This design was run with modified .lib files in place of the original ASAP7 PDK's. Gate delays, capacitances and power were changed (see the excerpt below), so these are not the results of the original ASAP7. The PDK's .lef, .gds and wire RC files are unchanged.

## src/rtl/axi_burst_reader_if.sv

```systemverilog
// rtl/axi_burst_reader_if.sv - AXI4 read address/data channel bundle with master/slave views
interface axi_burst_reader_if #(
    parameter int AXI_AWIDTH = 64,
    parameter int AXI_DWIDTH = 64
);
    logic [3:0]            m_arid;
    logic [AXI_AWIDTH-1:0] m_araddr;
    logic [7:0]            m_arlen;
    logic [2:0]            m_arsize;
    logic [1:0]            m_arburst;
    logic                  m_arvalid;
    logic                  m_arready;
    logic [AXI_DWIDTH-1:0] m_rdata;
    logic [1:0]            m_rresp;
    logic                  m_rlast;
    logic                  m_rvalid;
    logic                  m_rready;

    modport master (
        output m_arid, m_araddr, m_arlen, m_arsize, m_arburst, m_arvalid, m_rready,
        input  m_arready, m_rdata, m_rresp, m_rlast, m_rvalid
    );

    modport slave (
        input  m_arid, m_araddr, m_arlen, m_arsize, m_arburst, m_arvalid, m_rready,
        output m_arready, m_rdata, m_rresp, m_rlast, m_rvalid
    );
endinterface

```

## src/rtl/axi_burst_reader.sv

```systemverilog
// rtl/axi_burst_reader.sv - splits a linear read command into 4KB-safe AXI INCR bursts and streams beats out
module axi_burst_reader #(
    parameter int AXI_AWIDTH = 64,
    parameter int AXI_DWIDTH = 64,
    parameter int MAX_BURST  = 16,
    parameter int LEN_W      = 32
) (
    input  logic                  clk,
    input  logic                  rst,
    input  logic [AXI_AWIDTH-1:0] cmd_addr,
    input  logic [LEN_W-1:0]      cmd_len,
    input  logic                  cmd_valid,
    output logic                  cmd_ready,
    axi_burst_reader_if.master    m_axi,
    output logic [AXI_DWIDTH-1:0] dout_data,
    output logic                  dout_last,
    output logic                  dout_valid,
    input  logic                  dout_ready,
    output logic                  busy,
    output logic                  done,
    output logic                  err
);
    localparam int BYTE_SIZE      = AXI_DWIDTH / 8;
    localparam int LOG2_BYTE_SIZE = $clog2(BYTE_SIZE);
    localparam int CW             = (LEN_W > 13) ? LEN_W : 13;

    typedef enum logic [1:0] {
        S_IDLE,
        S_AR,
        S_R,
        S_DONE
    } state_t;

    state_t                state_q, state_d;
    logic [AXI_AWIDTH-1:0] addr_q, addr_d;
    logic [LEN_W-1:0]      rem_q, rem_d;
    logic [8:0]            beat_cnt_q, beat_cnt_d;
    logic                  err_q, err_d;

    logic [12:0]           beats_to_4k;
    logic [8:0]            burst;
    logic                  last_burst;
    logic                  ar_valid;
    logic                  r_ready;
    logic                  r_fire;

    // Burst length from registered state only, so the AR payload cannot move while arvalid is held
    always_comb begin
        beats_to_4k = (13'd4096 - {1'b0, addr_q[11:0]}) >> LOG2_BYTE_SIZE;
        burst       = 9'(MAX_BURST);
        if (beats_to_4k < 13'(burst)) begin
            burst = beats_to_4k[8:0];
        end
        if (CW'(rem_q) < CW'(burst)) begin
            burst = rem_q[8:0];
        end
        last_burst = (CW'(rem_q) == CW'(burst));
    end

    // State and datapath registers
    always_ff @(posedge clk) begin
        if (rst) begin
            state_q    <= S_IDLE;
            addr_q     <= '0;
            rem_q      <= '0;
            beat_cnt_q <= '0;
            err_q      <= 1'b0;
        end else begin
            state_q    <= state_d;
            addr_q     <= addr_d;
            rem_q      <= rem_d;
            beat_cnt_q <= beat_cnt_d;
            err_q      <= err_d;
        end
    end

    // Next-state, burst bookkeeping and handshake outputs
    always_comb begin
        state_d    = state_q;
        addr_d     = addr_q;
        rem_d      = rem_q;
        beat_cnt_d = beat_cnt_q;
        err_d      = err_q;
        cmd_ready  = 1'b0;
        ar_valid   = 1'b0;
        r_ready    = 1'b0;
        dout_valid = 1'b0;
        dout_last  = 1'b0;
        done       = 1'b0;
        r_fire     = 1'b0;

        case (state_q)
            S_IDLE: begin
                cmd_ready = 1'b1;
                if (cmd_valid) begin
                    addr_d  = cmd_addr & ~AXI_AWIDTH'(BYTE_SIZE - 1);
                    rem_d   = cmd_len;
                    err_d   = 1'b0;
                    state_d = (cmd_len == '0) ? S_DONE : S_AR;
                end
            end
            S_AR: begin
                ar_valid = 1'b1;
                if (m_axi.m_arready) begin
                    beat_cnt_d = '0;
                    state_d    = S_R;
                end
            end
            S_R: begin
                // Output stream is a straight pass-through; downstream stall stalls the slave
                r_ready    = dout_ready;
                dout_valid = m_axi.m_rvalid;
                dout_last  = m_axi.m_rlast & last_burst;
                r_fire     = m_axi.m_rvalid & dout_ready;
                if (r_fire) begin
                    beat_cnt_d = beat_cnt_q + 9'd1;
                    if (m_axi.m_rresp != 2'b00) begin
                        err_d = 1'b1;
                    end
                    if (m_axi.m_rlast) begin
                        // A short or long burst is flagged but still treated as complete
                        if (beat_cnt_q != (burst - 9'd1)) begin
                            err_d = 1'b1;
                        end
                        addr_d  = addr_q + (AXI_AWIDTH'(burst) << LOG2_BYTE_SIZE);
                        rem_d   = rem_q - LEN_W'(burst);
                        state_d = last_burst ? S_DONE : S_AR;
                    end
                end
            end
            S_DONE: begin
                done    = 1'b1;
                state_d = S_IDLE;
            end
            default: begin
                state_d = S_IDLE;
            end
        endcase
    end

    assign m_axi.m_arid    = 4'd0;
    assign m_axi.m_araddr  = addr_q;
    assign m_axi.m_arlen   = 8'(burst - 9'd1);
    assign m_axi.m_arsize  = 3'(LOG2_BYTE_SIZE);
    assign m_axi.m_arburst = 2'b01;
    assign m_axi.m_arvalid = ar_valid;
    assign m_axi.m_rready  = r_ready;

    assign dout_data = m_axi.m_rdata;
    assign busy      = (state_q != S_IDLE);
    assign err       = err_q;
endmodule

```

## src/flat_wrapper.sv

```systemverilog
// flat-port wrapper written by rule: the top's interface ports become plain ports
module axi_burst_reader_flat 
#(
    parameter int AXI_AWIDTH = 64,
    parameter int AXI_DWIDTH = 64,
    parameter int MAX_BURST  = 16,
    parameter int LEN_W      = 32
)
  (clk, rst, cmd_addr, cmd_len, cmd_valid, cmd_ready, dout_data, dout_last, dout_valid, dout_ready, busy, done, err, m_axi_m_arid, m_axi_m_araddr, m_axi_m_arlen, m_axi_m_arsize, m_axi_m_arburst, m_axi_m_arvalid, m_axi_m_rready, m_axi_m_arready, m_axi_m_rdata, m_axi_m_rresp, m_axi_m_rlast, m_axi_m_rvalid);
  axi_burst_reader_if #(.AXI_AWIDTH(AXI_AWIDTH), .AXI_DWIDTH(AXI_DWIDTH)) m_axi_i ();
  input  logic clk;
  input  logic rst;
  input  logic [AXI_AWIDTH-1:0] cmd_addr;
  input  logic [LEN_W-1:0] cmd_len;
  input  logic cmd_valid;
  output logic cmd_ready;
  output logic [AXI_DWIDTH-1:0] dout_data;
  output logic dout_last;
  output logic dout_valid;
  input  logic dout_ready;
  output logic busy;
  output logic done;
  output logic err;
  output wire logic [$bits(m_axi_i.m_arid)-1:0] m_axi_m_arid;
  output wire logic [$bits(m_axi_i.m_araddr)-1:0] m_axi_m_araddr;
  output wire logic [$bits(m_axi_i.m_arlen)-1:0] m_axi_m_arlen;
  output wire logic [$bits(m_axi_i.m_arsize)-1:0] m_axi_m_arsize;
  output wire logic [$bits(m_axi_i.m_arburst)-1:0] m_axi_m_arburst;
  output wire logic [$bits(m_axi_i.m_arvalid)-1:0] m_axi_m_arvalid;
  output wire logic [$bits(m_axi_i.m_rready)-1:0] m_axi_m_rready;
  input wire logic [$bits(m_axi_i.m_arready)-1:0] m_axi_m_arready;
  input wire logic [$bits(m_axi_i.m_rdata)-1:0] m_axi_m_rdata;
  input wire logic [$bits(m_axi_i.m_rresp)-1:0] m_axi_m_rresp;
  input wire logic [$bits(m_axi_i.m_rlast)-1:0] m_axi_m_rlast;
  input wire logic [$bits(m_axi_i.m_rvalid)-1:0] m_axi_m_rvalid;
  assign m_axi_m_arid = m_axi_i.m_arid;
  assign m_axi_m_araddr = m_axi_i.m_araddr;
  assign m_axi_m_arlen = m_axi_i.m_arlen;
  assign m_axi_m_arsize = m_axi_i.m_arsize;
  assign m_axi_m_arburst = m_axi_i.m_arburst;
  assign m_axi_m_arvalid = m_axi_i.m_arvalid;
  assign m_axi_m_rready = m_axi_i.m_rready;
  assign m_axi_i.m_arready = m_axi_m_arready;
  assign m_axi_i.m_rdata = m_axi_m_rdata;
  assign m_axi_i.m_rresp = m_axi_m_rresp;
  assign m_axi_i.m_rlast = m_axi_m_rlast;
  assign m_axi_i.m_rvalid = m_axi_m_rvalid;
  axi_burst_reader #(.AXI_AWIDTH(AXI_AWIDTH), .AXI_DWIDTH(AXI_DWIDTH), .MAX_BURST(MAX_BURST), .LEN_W(LEN_W)) u_core (.clk(clk), .rst(rst), .cmd_addr(cmd_addr), .cmd_len(cmd_len), .cmd_valid(cmd_valid), .cmd_ready(cmd_ready), .m_axi(m_axi_i), .dout_data(dout_data), .dout_last(dout_last), .dout_valid(dout_valid), .dout_ready(dout_ready), .busy(busy), .done(done), .err(err));
endmodule
```

## config.mk

```make
export PLATFORM = asap7
export DESIGN_NAME = axi_burst_reader_flat
export DESIGN_NICKNAME = d
export VERILOG_FILES = /design/src/rtl/axi_burst_reader_if.sv /design/src/rtl/axi_burst_reader.sv /design/src/flat_wrapper.sv
export SDC_FILE = /design/constraint.sdc
export NUM_CORES = 1
export LEC_CHECK = 0
export ABC_AREA = 0
export CORE_MARGIN = 1
export CORE_UTILIZATION = 55
export CORNER = TC
export CTS_BUF_LIST = BUFx4_ASAP7_75t_R BUFx8_ASAP7_75t_R
export CTS_CLUSTER_DIAMETER = 30
export DETAILED_ROUTE_END_ITERATION = 16
export DONT_BUFFER_PORTS = 1
export PLACE_DENSITY = 0.73
export RECOVER_POWER = 50
export SKIP_CTS_REPAIR_TIMING = 1
export SYNTH_ARGS = -nofsm -noshare
export SYNTH_HDL_FRONTEND = slang
export SYNTH_SLANG_ARGS = --single-unit
export TC_NLDM_LIB_FILES = /design/modified/asap7sc7p5t_AO_RVT_TT_nldm_211120.lib /design/modified/asap7sc7p5t_INVBUF_RVT_TT_nldm_220122.lib /design/modified/asap7sc7p5t_OA_RVT_TT_nldm_211120.lib /design/modified/asap7sc7p5t_SIMPLE_RVT_TT_nldm_211120.lib /design/modified/asap7sc7p5t_SEQ_RVT_TT_nldm_220123.lib
```

## constraint.sdc

```tcl
# times in ps, capacitances in fF
create_clock -name clk -period 960 [get_ports clk]
set_clock_uncertainty 20 [all_clocks]
set_input_delay 96 -clock clk [delete_from_list [all_inputs] [get_ports clk]]
set_output_delay 96 -clock clk [all_outputs]
set_load 0.5 [all_outputs]
```

## asap7_excerpts/config.mk

```make
# From asap7/config.mk (excerpt)
# A value set with ?= is a default, which the design's own settings replace.
export DONT_USE_CELLS          = *x1p*_ASAP7* *xp*_ASAP7*
export DONT_USE_CELLS          += SDF* ICG*
export IO_PLACER_H             ?= M4
export IO_PLACER_V             ?= M5
export MIN_ROUTING_LAYER       ?= M2
export MIN_CLK_ROUTING_LAYER   ?= M4
export MAX_ROUTING_LAYER       ?= M7
```

## asap7_excerpts/tech.lef

```lef
# From asap7/lef/asap7_tech_1x_201209.lef (excerpt)
LAYER M2
  TYPE ROUTING ;
  DIRECTION HORIZONTAL ;
  WIDTH 0.018 ;
  PITCH 0.045 0.036 ;
END M2
LAYER M3
  TYPE ROUTING ;
  DIRECTION VERTICAL ;
  PITCH 0.036 ;
  WIDTH 0.018 ;
END M3
LAYER M4
  TYPE ROUTING ;
  DIRECTION HORIZONTAL ;
  PITCH 0.048 ;
  WIDTH 0.024 ;
END M4
LAYER M5
  TYPE ROUTING ;
  DIRECTION VERTICAL ;
  PITCH 0.048 ;
  WIDTH 0.024 ;
END M5
LAYER M6
  TYPE ROUTING ;
  DIRECTION HORIZONTAL ;
  PITCH 0.064 ;
  WIDTH 0.032 ;
END M6
LAYER M7
  TYPE ROUTING ;
  DIRECTION VERTICAL ;
  PITCH 0.064 ;
  WIDTH 0.032 ;
  TYPE ROUTING ;
  DIRECTION VERTICAL ;
END M7
# From asap7/lef/asap7sc7p5t_28_R_1x_220121a.lef (excerpt)
SITE asap7sc7p5t
  CLASS CORE ;
  SIZE 0.054 BY 0.270 ;
END asap7sc7p5t
```

## asap7_excerpts/setRC.tcl

```tcl
# From asap7/setRC.tcl (excerpt)
# Resistance in kohm and capacitance in fF, per um of wire. Final timing uses extracted values instead.
set_layer_rc -layer M2 -resistance 4.62311E-02 -capacitance 1.84542E-01
set_layer_rc -layer M3 -resistance 3.63251E-02 -capacitance 1.53955E-01
set_layer_rc -layer M4 -resistance 2.03083E-02 -capacitance 1.89434E-01
set_layer_rc -layer M5 -resistance 1.93005E-02 -capacitance 1.71593E-01
set_layer_rc -layer M6 -resistance 1.18619E-02 -capacitance 1.76146E-01
set_layer_rc -layer M7 -resistance 1.25311E-02 -capacitance 1.47030E-01
set_wire_rc -signal -resistance 3.23151E-02 -capacitance 1.73323E-01
set_wire_rc -clock -resistance 5.13971E-02 -capacitance 1.44549E-01
```

## asap7_excerpts/modified/cells.lib

```liberty
/* modified .lib: these are not the original PDK's values */
/* Excerpt of the modified library that the flow read. Cells: for some kinds of gate, the type with
   the most total area after synthesis. It also covers part of the worst setup path after layout.
   Delay tables are given for some arcs of that path, cut to the rows and columns near its slews and
   loads. Of an arc's conditions, only those that set its delay on the path are kept. The other
   tables are samples, cut to their first index points. Units and nominal conditions, the same in
   each file, are given once. Other cells, attributes and tables are omitted. */
/* /design/modified/asap7sc7p5t_AO_RVT_TT_nldm_211120.lib (modified) */
library (asap7sc7p5t_AO_RVT_TT_nldm_211120) {
  delay_model : table_lookup;
  capacitive_load_unit (1,ff);
  leakage_power_unit : "1pW";
  time_unit : "1ps";
  voltage_unit : "1V";
  input_threshold_pct_fall : 50;
  input_threshold_pct_rise : 50;
  nom_voltage : 0.7;
  output_threshold_pct_fall : 50;
  output_threshold_pct_rise : 50;
  slew_lower_threshold_pct_fall : 10;
  slew_lower_threshold_pct_rise : 10;
  slew_upper_threshold_pct_fall : 90;
  slew_upper_threshold_pct_rise : 90;
  lu_table_template (delay_template_7x7_x1) {
    variable_1 : input_net_transition;
    variable_2 : total_output_net_capacitance;
  }
  power_lut_template (power_template_7x7_x1) {
    variable_1 : input_transition_time;
    variable_2 : total_output_net_capacitance;
  }
  cell (AO21x1_ASAP7_75t_R) {
    area : 0.08748;
    leakage_power () {
      value : 129.826;
    }
    pin (Y) {
      direction : output;
      function : "(A1 * A2) + (B)";
      internal_power () {
        related_pin : "B";
        when : "(!A1 * !A2)";
        rise_power (power_template_7x7_x1) {
          index_1 ("5, 10");
          index_2 ("0.72, 1.44, 2.88");
          values ( \
            "0.101072, 0.105126, 0.108445", \
            "0.096912, 0.100737, 0.104178" \
          );
        }
      }
    }
    pin (A1) {
      direction : input;
      capacitance : 0.489302;
    }
    pin (A2) {
      direction : input;
      capacitance : 0.501618;
    }
    pin (B) {
      direction : input;
      capacitance : 0.502249;
    }
  }
  cell (AO221x1_ASAP7_75t_R) {
    area : 0.1458;
    pin (Y) {
      direction : output;
      function : "(A1 * A2) + (B1 * B2) + (C)";
      timing () {
        related_pin : "A2";
        timing_sense : positive_unate;
        timing_type : combinational;
        when : "(A1 * B1 * !B2 * !C)";
        cell_fall (delay_template_7x7_x1) {
          index_1 ("10, 20");
          index_2 ("5.76, 11.52, 23.04");
          values ( \
            "45.5287, 62.7664, 96.5052", \
            "47.5373, 64.7843, 98.5302" \
          );
        }
      }
    }
    pin (A1) {
      direction : input;
      capacitance : 0.415281;
    }
    pin (A2) {
      direction : input;
      capacitance : 0.385093;
    }
    pin (B1) {
      direction : input;
      capacitance : 0.455696;
    }
    pin (B2) {
      direction : input;
      capacitance : 0.42676;
    }
    pin (C) {
      direction : input;
      capacitance : 0.423859;
    }
  }
}
/* /design/modified/asap7sc7p5t_INVBUF_RVT_TT_nldm_220122.lib (modified) */
library (asap7sc7p5t_INVBUF_RVT_TT_nldm_211120) {
  lu_table_template (delay_template_7x7_x1) {
    variable_1 : input_net_transition;
    variable_2 : total_output_net_capacitance;
  }
  power_lut_template (power_template_7x7_x1) {
    variable_1 : input_transition_time;
    variable_2 : total_output_net_capacitance;
  }
  cell (BUFx2_ASAP7_75t_R) {
    area : 0.0729;
    leakage_power () {
      value : 165.075;
    }
    pin (Y) {
      direction : output;
      function : "A";
      timing () {
        related_pin : "A";
        timing_sense : positive_unate;
        timing_type : combinational;
        cell_rise (delay_template_7x7_x1) {
          index_1 ("5, 10");
          index_2 ("1.44, 2.88, 5.76");
          values ( \
            "13.5399, 16.1908, 20.9678", \
            "14.9612, 17.5564, 22.4209" \
          );
        }
      }
      internal_power () {
        related_pin : "A";
        rise_power (power_template_7x7_x1) {
          index_1 ("5, 10, 20");
          index_2 ("1.44, 2.88, 5.76");
          values ( \
            "0.288496, 0.302293, 0.314751", \
            "0.282446, 0.295097, 0.309205", \
            "0.269851, 0.277927, 0.286986" \
          );
        }
      }
    }
    pin (A) {
      direction : input;
      capacitance : 0.411395;
    }
  }
  cell (INVx1_ASAP7_75t_R) {
    area : 0.04374;
    leakage_power () {
      value : 63.9485;
    }
    pin (Y) {
      direction : output;
      function : "!A";
      timing () {
        related_pin : "A";
        timing_sense : negative_unate;
        timing_type : combinational;
        cell_rise (delay_template_7x7_x1) {
          index_1 ("40, 80, 160");
          index_2 ("0.72, 1.44");
          values ( \
            "21.3383, 28.1501", \
            "28.674, 38.2477", \
            "38.8487, 52.0944" \
          );
        }
      }
    }
    pin (A) {
      direction : input;
      capacitance : 0.464946;
    }
  }
}
/* /design/modified/asap7sc7p5t_OA_RVT_TT_nldm_211120.lib (modified) */
library (asap7sc7p5t_OA_RVT_TT_nldm_211120) {
  lu_table_template (delay_template_7x7_x1) {
    variable_1 : input_net_transition;
    variable_2 : total_output_net_capacitance;
  }
  cell (OA21x2_ASAP7_75t_R) {
    area : 0.10206;
    leakage_power () {
      value : 165.374;
    }
    pin (Y) {
      direction : output;
      function : "(A1 * B) + (A2 * B)";
    }
    pin (A1) {
      direction : input;
      capacitance : 0.465935;
    }
    pin (A2) {
      direction : input;
      capacitance : 0.491308;
    }
    pin (B) {
      direction : input;
      capacitance : 0.481029;
    }
  }
  cell (OAI21x1_ASAP7_75t_R) {
    area : 0.11664;
    pin (Y) {
      direction : output;
      function : "(!A1 * !A2) + (!B)";
      timing () {
        related_pin : "A1";
        timing_sense : negative_unate;
        timing_type : combinational;
        cell_rise (delay_template_7x7_x1) {
          index_1 ("20, 40, 80");
          index_2 ("5.76, 11.52");
          values ( \
            "28.2458, 46.262", \
            "33.779, 51.6329", \
            "44.0948, 62.7223" \
          );
        }
      }
    }
    pin (A1) {
      direction : input;
      capacitance : 0.934416;
    }
    pin (A2) {
      direction : input;
      capacitance : 0.800097;
    }
    pin (B) {
      direction : input;
      capacitance : 1.05058;
    }
  }
}
/* /design/modified/asap7sc7p5t_SIMPLE_RVT_TT_nldm_211120.lib (modified) */
library (asap7sc7p5t_SIMPLE_RVT_TT_nldm_211120) {
  lu_table_template (delay_template_7x7_x1) {
    variable_1 : input_net_transition;
    variable_2 : total_output_net_capacitance;
  }
  cell (AND3x1_ASAP7_75t_R) {
    area : 0.08748;
    leakage_power () {
      value : 58.4408;
    }
    pin (Y) {
      direction : output;
      function : "(A * B * C)";
      timing () {
        related_pin : "A";
        timing_sense : positive_unate;
        timing_type : combinational;
        cell_rise (delay_template_7x7_x1) {
          index_1 ("10, 20, 40, 80");
          index_2 ("0.72, 1.44, 2.88");
          values ( \
            "22.271, 25.9476, 32.0861", \
            "25.0225, 28.5933, 34.7923", \
            "29.7005, 33.3785, 39.6561", \
            "36.0259, 39.7114, 46.0404" \
          );
        }
      }
    }
    pin (A) {
      direction : input;
      capacitance : 0.465906;
    }
    pin (B) {
      direction : input;
      capacitance : 0.436882;
    }
    pin (C) {
      direction : input;
      capacitance : 0.436309;
    }
  }
  cell (FAx1_ASAP7_75t_R) {
    area : 0.20412;
    leakage_power () {
      value : 199.458;
    }
    pin (CON) {
      direction : output;
      function : "(!A * !B) + (!A * !CI) + (!B * !CI)";
      timing () {
        related_pin : "B";
        timing_sense : negative_unate;
        timing_type : combinational;
        when : "(A * !CI)";
        cell_fall (delay_template_7x7_x1) {
          index_1 ("20, 40, 80, 160");
          index_2 ("0.72, 1.44, 2.88");
          values ( \
            "21.4954, 26.0155, 34.8575", \
            "27.4498, 32.6044, 41.6139", \
            "35.7316, 42.6505, 54.2859", \
            "46.2985, 55.665, 71.3696" \
          );
        }
      }
    }
    pin (SN) {
      direction : output;
      function : "(A * B * !CI) + (A * !B * CI) + (!A * B * CI) + (!A * !B * !CI)";
    }
    pin (A) {
      direction : input;
      capacitance : 1.62599;
    }
    pin (B) {
      direction : input;
      capacitance : 1.77707;
    }
    pin (CI) {
      direction : input;
      capacitance : 1.33007;
    }
  }
  cell (NAND2x1_ASAP7_75t_R) {
    area : 0.08748;
    leakage_power () {
      value : 55.6537;
    }
    pin (Y) {
      direction : output;
      function : "(!A) + (!B)";
    }
    pin (A) {
      direction : input;
      capacitance : 0.960478;
    }
    pin (B) {
      direction : input;
      capacitance : 0.960621;
    }
  }
  cell (NAND3x1_ASAP7_75t_R) {
    area : 0.16038;
    pin (Y) {
      direction : output;
      function : "(!A) + (!B) + (!C)";
      timing () {
        related_pin : "C";
        timing_sense : negative_unate;
        timing_type : combinational;
        cell_rise (delay_template_7x7_x1) {
          index_1 ("10, 20, 40");
          index_2 ("0.72, 1.44, 2.88");
          values ( \
            "15.6659, 18.6998, 24.4986", \
            "19.2875, 22.1864, 28.0572", \
            "26.091, 29.506, 35.4301" \
          );
        }
      }
    }
    pin (A) {
      direction : input;
      capacitance : 1.25477;
    }
    pin (B) {
      direction : input;
      capacitance : 1.22252;
    }
    pin (C) {
      direction : input;
      capacitance : 1.17176;
    }
  }
  cell (NOR2x1_ASAP7_75t_R) {
    area : 0.08748;
    leakage_power () {
      value : 91.0897;
    }
    pin (Y) {
      direction : output;
      function : "(!A * !B)";
      timing () {
        related_pin : "A";
        timing_sense : negative_unate;
        timing_type : combinational;
        cell_rise (delay_template_7x7_x1) {
          index_1 ("5, 10, 20");
          index_2 ("0.72, 1.44, 2.88");
          values ( \
            "10.0658, 13.1087, 19.1032", \
            "11.6966, 14.7635, 20.7891", \
            "14.2857, 17.6984, 23.7564" \
          );
        }
      }
    }
    pin (A) {
      direction : input;
      capacitance : 1.02139;
    }
    pin (B) {
      direction : input;
      capacitance : 1.03752;
    }
  }
  cell (OR2x6_ASAP7_75t_R) {
    area : 0.17496;
    pin (Y) {
      direction : output;
      function : "(A) + (B)";
      timing () {
        related_pin : "A";
        timing_sense : positive_unate;
        timing_type : combinational;
        cell_fall (delay_template_7x7_x1) {
          index_1 ("80, 160");
          index_2 ("2.88, 5.76, 11.52");
          values ( \
            "53.7086, 57.1897, 62.732", \
            "68.9933, 72.8118, 78.6061" \
          );
        }
      }
    }
    pin (A) {
      direction : input;
      capacitance : 0.772738;
    }
    pin (B) {
      direction : input;
      capacitance : 0.762219;
    }
  }
  cell (OR4x1_ASAP7_75t_R) {
    area : 0.10206;
    leakage_power () {
      value : 60.4023;
    }
    pin (Y) {
      direction : output;
      function : "(A) + (B) + (C) + (D)";
    }
    pin (A) {
      direction : input;
      capacitance : 0.453093;
    }
    pin (B) {
      direction : input;
      capacitance : 0.41941;
    }
    pin (C) {
      direction : input;
      capacitance : 0.416311;
    }
    pin (D) {
      direction : input;
      capacitance : 0.431096;
    }
  }
  cell (TIEHIx1_ASAP7_75t_R) {
    area : 0.04374;
    leakage_power () {
      value : 0.745308;
    }
    pin (H) {
      direction : output;
      function : "1";
    }
  }
  cell (XNOR2x2_ASAP7_75t_R) {
    area : 0.16038;
    leakage_power () {
      value : 241.268;
    }
    pin (Y) {
      direction : output;
      function : "(A * B) + (!A * !B)";
      timing () {
        related_pin : "A";
        timing_sense : positive_unate;
        timing_type : combinational;
        when : "B";
        cell_rise (delay_template_7x7_x1) {
          index_1 ("5, 10, 20");
          index_2 ("1.44, 2.88, 5.76");
          values ( \
            "20.1097, 23.5035, 29.3317", \
            "21.17, 24.5633, 30.3927", \
            "23.2345, 26.6166, 32.4243" \
          );
        }
      }
    }
    pin (A) {
      direction : input;
      capacitance : 0.797577;
    }
    pin (B) {
      direction : input;
      capacitance : 0.771085;
    }
  }
}
/* /design/modified/asap7sc7p5t_SEQ_RVT_TT_nldm_220123.lib (modified) */
library (asap7sc7p5t_SEQ_RVT_TT_nldm_220123) {
  lu_table_template (delay_template_7x7) {
    variable_1 : input_net_transition;
    variable_2 : total_output_net_capacitance;
  }
  power_lut_template (passive_power_template_7x1) {
    variable_1 : input_transition_time;
  }
  cell (DFFHQNx1_ASAP7_75t_R) {
    area : 0.2916;
    leakage_power () {
      value : 170.005;
    }
    pin (QN) {
      direction : output;
      function : "IQN";
      timing () {
        related_pin : "CLK";
        timing_sense : non_unate;
        timing_type : rising_edge;
        cell_fall (delay_template_7x7) {
          index_1 ("10, 20, 40");
          index_2 ("2.88, 5.76, 11.52");
          values ( \
            "78.888, 95.0427, 121.857", \
            "83.1406, 99.2993, 126.123", \
            "90.4567, 106.618, 133.462" \
          );
        }
      }
    }
    pin (CLK) {
      direction : input;
      capacitance : 0.403526;
      internal_power () {
        when : "(!D * !QN)";
        fall_power (passive_power_template_7x1) {
          index_1 ("5, 10");
          values ( \
            "0.723035, 0.71871" \
          );
        }
      }
    }
    pin (D) {
      direction : input;
      capacitance : 0.474999;
    }
    ff (IQN,IQNN) {
      clocked_on : "CLK";
      next_state : "!D";
    }
  }
}
```

(results with the modified .lib)
Yosys cells after proc, flatten, opt, wreduce, memory -nomap -nowiden
Index checks and enable logic that the tools add are counted.
W data, S select, Z words.
- logic and storage cells: 65
- bits in writable memories: 0
- bits in latches: 0
- register bits: 108
- output and inout port bits: 153
- input bits: 169
- memory bits (read-only): 0
- memories kept: 0
- add/subtract/negate cells: 5
- multipliers: 0
- $lt $le $gt $ge: 2
- equality and inequality tests: 9
- reduce and logical (&&, ||, !) cells: 10
- divide/modulo/power cells: 0
- muxes and demuxes: 32
- bitwise operators: 2
- shifts and indexed selects: 0
- operators with widths (kind ; number):
    $mux W64 ; 3
    $pmux W64 S2 ; 1
    $mux W32 ; 3
    $add A64 B12 Y64 ; 1
    $pmux W32 S2 ; 1
    $mux W9 ; 4
    $eq A32 B9 Y1 ; 1
    $logic_not A32 Y1 ; 1
    $lt A32 B9 Y1 ; 1
    $sub A32 B9 Y32 ; 1
    $pmux W9 S2 ; 1
    $sub A13 B12 Y13 const A ; 1
    $mux W2 ; 6
    $mux W1 ; 11
    $lt A10 B5 Y1 const B ; 1
    $add A9 B1 Y9 const B ; 1
    $ne A9 B9 Y1 ; 1
    $sub A9 B1 Y9 const B ; 1
    $pmux W2 S4 ; 1
    $reduce_and A4 Y1 ; 2
    $reduce_bool A2 Y1 ; 4
    $ne A2 B2 Y1 const B ; 3
    $reduce_and A3 Y1 ; 2
    $eq A2 B2 Y1 const B ; 2
    other kinds (5) ; 6

Depth between registers and ports, before layout
- depth after elaboration: 11
- mapped depth: 20
- mapped depth without buffers: 14

Worst setup path after synthesis
No wires, ideal clock.
- path type: register to output
- start: register u_core.addr_q[9], in the netlist u_core.m_axi.m_araddr[9]
- end: output port m_axi_m_arlen[5]
- path slack: 415.8 ps
- arrival: 428.2 ps
- cell stages (with the launch flop): 13
- required time: 844.0 ps
- path buffers: 3
- path through: DFFHQNx1 > OR5x1 > BUFx6f > OR4x1 > AO21x1 > AND2x4 > OA211x2 > AO21x1 > BUFx6f > OR3x1 > OR3x1 > INVx1 > BUFx2
- cells in the longest elaborated chain, start to end: 6
- RTL lines (element ; line ; RTL):
    from (decl) ; axi_burst_reader.sv:35 ; logic [AXI_AWIDTH-1:0] addr_q, addr_d;
    from (signal assigned) ; axi_burst_reader.sv:70 ; addr_q <= addr_d;
    $sub A13 B12 Y13 * ; axi_burst_reader.sv:49 ; beats_to_4k = (13'd4096 - {1'b0, addr_q[11:0]}) >> LOG2_BYTE_SIZE;
    $lt A10 B5 Y1 ; axi_burst_reader.sv:51 ; if (beats_to_4k < 13'(burst)) begin
    $mux W9 * ; axi_burst_reader.sv:51 ;
    $lt A32 B9 Y1 ; axi_burst_reader.sv:54 ; if (CW'(rem_q) < CW'(burst)) begin
    $mux W9 * ; axi_burst_reader.sv:54 ;
    $sub A9 B1 Y9 * ; -- ;
    to (decl) ; flat_wrapper.sv:26 ; output wire logic [$bits(m_axi_i.m_arlen)-1:0] m_axi_m_arlen;
Mark *: on every way between the ends. The rest lies on a longest branch, timed or not.

Final worst setup path
- start: register u_core.addr_q[8], in the netlist u_core.m_axi.m_araddr[8]
- end: register u_core.addr_q[39], in the netlist u_core.m_axi.m_araddr[39]
- cells in the longest elaborated chain, start to end: 9
- RTL lines (element ; line ; RTL):
    $sub A13 B12 Y13 ; axi_burst_reader.sv:49 ;
    $lt A10 B5 Y1 ; axi_burst_reader.sv:51 ;
    $mux W9 ; axi_burst_reader.sv:51 ;
    $lt A32 B9 Y1 ; axi_burst_reader.sv:54 ;
    $mux W9 ; axi_burst_reader.sv:54 ;
    $add A64 B12 Y64 * ; axi_burst_reader.sv:125 ; addr_d = addr_q + (AXI_AWIDTH'(burst) << LOG2_BYTE_SIZE);
    $mux W64 * ; axi_burst_reader.sv:120 ; if (m_axi.m_rlast) begin
    $mux W64 * ; axi_burst_reader.sv:115 ; if (r_fire) begin
    $pmux W64 S2 * ; axi_burst_reader.sv:92 ; case (state_q)
Mark *: on every way between the ends. The rest lies on a longest branch, timed or not. The select of a mux whose other input is x is not followed.
A chain may end at the register's enable or synchronous reset.

Use of the excerpt's cells after synthesis
- instances and area (cell ; number ; area (um^2)):
    DFFHQNx1 ; 105 ; 30.618
    BUFx2 ; 178 ; 12.976
    AO21x1 ; 125 ; 10.935
    OA21x2 ; 62 ; 6.328
    OR4x1 ; 62 ; 6.328
    AND3x1 ; 68 ; 5.949
    NAND2x1 ; 60 ; 5.249
    INVx1 ; 113 ; 4.943
    NOR2x1 ; 38 ; 3.324
    OAI21x1 ; 27 ; 3.149
    XNOR2x2 ; 17 ; 2.726
    NAND3x1 ; 5 ; 0.802
    AO221x1 ; 3 ; 0.437
    FAx1 ; 1 ; 0.204
    OR2x6 ; 1 ; 0.175
    TIEHIx1 ; 1 ; 0.044
    types not in the excerpt (26) ; 359 ; 38.345
    all cells ; 1225 ; 132.532

Cell delays on the worst setup path of the routed design
Loads are pin plus wire capacitance. Wire resistance can move a delay away from a plain table lookup.
- path type: register to register
- clock arrival at the launching flip-flop: 50.3 ps
- arcs (cell ; arc ; transitions ; wire delay to the input (ps) ; input slew (ps) ; load capacitance (fF) ; cell delay (ps)):
    DFFHQNx1 ; CLK->QN ; rise->fall ; 0.0 ; 22.2 ; 4.70 ; 93.9
    OR5x1 ; B->Y ; fall->fall ; 0.5 ; 63.8 ; 8.25 ; 98.9
    OR2x6 ; A->Y ; fall->fall ; 1.2 ; 83.3 ; 4.02 ; 55.7
    AO221x1 ; A2->Y ; fall->fall ; 0.2 ; 17.6 ; 6.24 ; 48.2
    OAI21x1 ; A1->Y ; fall->rise ; 0.7 ; 46.1 ; 6.22 ; 36.6
    AO21x1 ; A2->Y ; rise->rise ; 0.2 ; 53.3 ; 7.18 ; 47.9
    FAx1 ; B->CON ; rise->fall ; 1.0 ; 62.9 ; 1.41 ; 38.1
    INVx1 ; A->Y ; fall->rise ; 0.0 ; 42.0 ; 0.51 ; 19.7
    AND3x1 ; A->Y ; rise->rise ; 0.0 ; 21.3 ; 0.96 ; 26.5
    OAI22x1 ; B1->Y ; rise->fall ; 0.1 ; 14.2 ; 1.90 ; 12.3
    OAI21x1 ; A2->Y ; fall->rise ; 0.2 ; 29.0 ; 17.75 ; 61.1
    NAND2x1 ; A->Y ; rise->fall ; 12.0 ; 144.0 ; 3.88 ; 36.8
    OR5x1 ; D->Y ; fall->fall ; 0.4 ; 46.2 ; 1.14 ; 64.2
    NAND3x1 ; C->Y ; fall->rise ; 0.0 ; 25.2 ; 0.57 ; 20.4
- arrival: 727.2 ps
- required time: 976.0 ps
- path slack: 248.9 ps

(results with the modified .lib)
==> flow_metrics.py <==
metrics = {
    "cts": {
        "clockBufferDepth": 2,
        "cts_sinks": 105,
        "cts-buffers-inserted": 9,
        "clock_latency_ps": 52,
        "cts_tree": "built",
        "clk_pin_slew_ps": 23,
        "htreeDepth": 3,
        "cts-root-buf": "BUFx4",
    },
    "floorplanning": {
        "core_um2": 238,
        "start_util": 0.558,
        "rows": 57,
        "die_y_um": 17.5,
        "dieArea_um2": 307,
        "die_w_um": 17.5,
        "io_pins": 322,
    },
    "timing": {
        "hold_violations": 0,
        "fmax_mhz": 1410,
        "min_period_over_period": 0.741,
        "holdWs_ps": 10.5,
        "setup_viol": 0,
        "rsz0062_at_grt": "false",
        "post-route-min-period_ps": 711,
        "worstMarginPinSlew_ps": 286,
        "fin_tns_setup_ps": 0,
        "drv_slew": 0,
        "relSlewSlack": 0.105,
    },
    "drt": {
        "drtPass1Iterations": 4,
        "first_iter_violations": 302,
        "via_per_inst": 9.10,
        "drc": 0,
        "post_drt_wl_per_cell_um": 2.88,
        "drt-total-wl_um": 3410,
        "vias": 10767,
        "postRouteAntennaNets": 0,
    },
    "place": {
        "io_buffers": 0,
        "dp_hpwl_um": 2480,
        "gp_congestion": 0.591,
    },
    "synthesis": {
        "ys_seq_area_frac": 0.231,
        "synth_area_per_cell_um2": 0.108,
        "synth_ff_type": "DFFHQNx1",
        "yosysTopAreaCellShare": 0.231,
        "syn_inst": 1225,
        "yosysUniqueCellTypes": 42,
        "synth_most_common_cell": "BUFx2",
        "netlist_top_cells_count": "BUFx2 (178), AO21x1 (125), INVx1 (113)",
        "yosys.area.top_type": "DFFHQNx1",
        "ys_warn_count": 1,
        "syn_area_um2": 133,
        "synth.area.top_cells": "DFFHQNx1 (23%), BUFx2 (9.8%), AO21x1 (8.3%), OA21x2 (4.8%), OR4x1 (4.8%)",
        "synth_seq_cells": 105,
        "async_reset_ff_frac": 0,
    },
    "cells_and_area": {
        "diodes": 0,
        "fillCellCount": 1375,
        "nNetsFinal": 1234,
        "drive_gt1_frac": 0.210,
        "syn_to_final_growth_pct": -5.86,
    },
    "critical_path": {
        "worstPathMaxFanout": 21,
        "crit_required_ps": 976,
        "crit_type": "reg2reg",
        "cp_data_arrival_time_ps": 727,
        "critPathCaptureType": "register",
        "startpoint_type": "register",
    },
    "outcome": {
        "status": "complete, no violations",
    },
    "global_route": {
        "grt_pass1_vias": 9163,
        "grt_pass1_wl_um": 5000,
        "grt_max_degree": 114,
        "grt-ovfl-total": 0,
        "grt_util_all_layers": 0.128,
    },
    "min_path": {
        "worstHoldPathType": "in2reg",
    },
    "power": {
        "ir_worst_vdd_v": 0.000937,
        "powerDensity_nw_per_um2": 3260,
        "power.leakage_nw": 87.6,
    },
    "flow_run": {
        "cap_violations": 0,
    },
}
==> power breakdown <==
part	internal (mW)	leakage (nW)	switching, mW
combinational	0.0631	67.8	0.0605
clock	0.0371	2.33	0.0431
sequential	0.186	17.4	0.0161
total	0.286	87.6	0.120
==> sequential cells by signal, summed over array words and instances (netlist names) <==
register / flops
u_core.m_axi.m_araddr: 61
u_core.beat_cnt_q: 9
u_core.rem_q: 32
u_core.err: 1
u_core.state_q: 2
==> worst paths after layout <==
check,from,slack (ps),end,depth (start not counted)
worst max-delay path,u_core.m_axi.m_araddr[8],249,u_core.m_axi.m_araddr[39],13
worst min-delay path,rst,11,u_core.rem_q[31],1
worst max register to register,u_core.m_axi.m_araddr[8],249,u_core.m_axi.m_araddr[39],13
worst min register to register,u_core.rem_q[27],47,u_core.rem_q[27],1
==> final cells by class <==
cell class,instances,area (µm²),area share
clock buffer,10,1.02,0.00818
clock inverter,6,1.02,0.00818
inverter,119,5.22,0.0418
multi-input combinational,810,82.3,0.660
sequential,105,30.6,0.245
tap,114,3.32,0.0266
tie,12,0.525,0.00421
timing repair buffer,7,0.729,0.00584
==> kinds of logic after synthesis <==
kind of cell	share of synthesized area
other	0.000660
XOR/XNOR	0.0281
flip-flops	0.231
AND/OR/NAND/NOR	0.323
buffers and inverters	0.147
AO/OA/AOI/OAI	0.267
adder cells (fa/ha/maj)	0.00253
==> stage by stage <==
stage	utilization	setup WS [ps]	cell area, µm²	power [mW]	cells
4_1_cts	0.525	263	125	0.404	1183
3_3_place_gp	0.517	264	123	0.330	1167
5_1_grt	0.525	239	125	0.416	1183
6_report	0.525	249	125	0.406	1183
2_1_floorplan	-	416	133	0.339	1235
3_5_place_dp	0.517	262	123	0.331	1167
==> worst max-delay path: stages, from the launching register on <==
cell,delay [ps]
DFFHQNx1,94
OR5x1,99
OR2x6,56
AO221x1,48
OAI21x1,37
AO21x1,48
FAx1,38
INVx1,20
AND3x1,26
OAI22x1,12
OAI21x1,61
NAND2x1,37
OR5x1,64
NAND3x1,20
==> cell usage in the layout, fill, tap and decap left out, drive strengths merged, types with 23 or more instances in the layout <==
| master | Yosys | routed |
|---|---|---|
| AO21 | 125 | 125 |
| INV | 119 | 123 |
| DFFHQN | 105 | 105 |
| OR3 | 71 | 71 |
| AND3 | 68 | 68 |
| OA21 | 62 | 62 |
| OR4 | 62 | 62 |
| AND2 | 61 | 61 |
| NAND2 | 60 | 60 |
| NOR2 | 38 | 38 |
| OA211 | 35 | 35 |
| AOI21 | 31 | 31 |
| AND4 | 28 | 28 |
| OAI21 | 27 | 27 |
| OR5 | 23 | 23 |
==> layer usage <==
metal  routed length [µm]  up-vias  track usage
M2                   1220     5679        0.308
M1                      -     3920            -
M4                    499      250       0.0445
M7                      0        -            0
M6                      3        0      0.00266
M3                   1490      896        0.232
M5                    197       22       0.0432
Power figures use the tool's default switching activity.
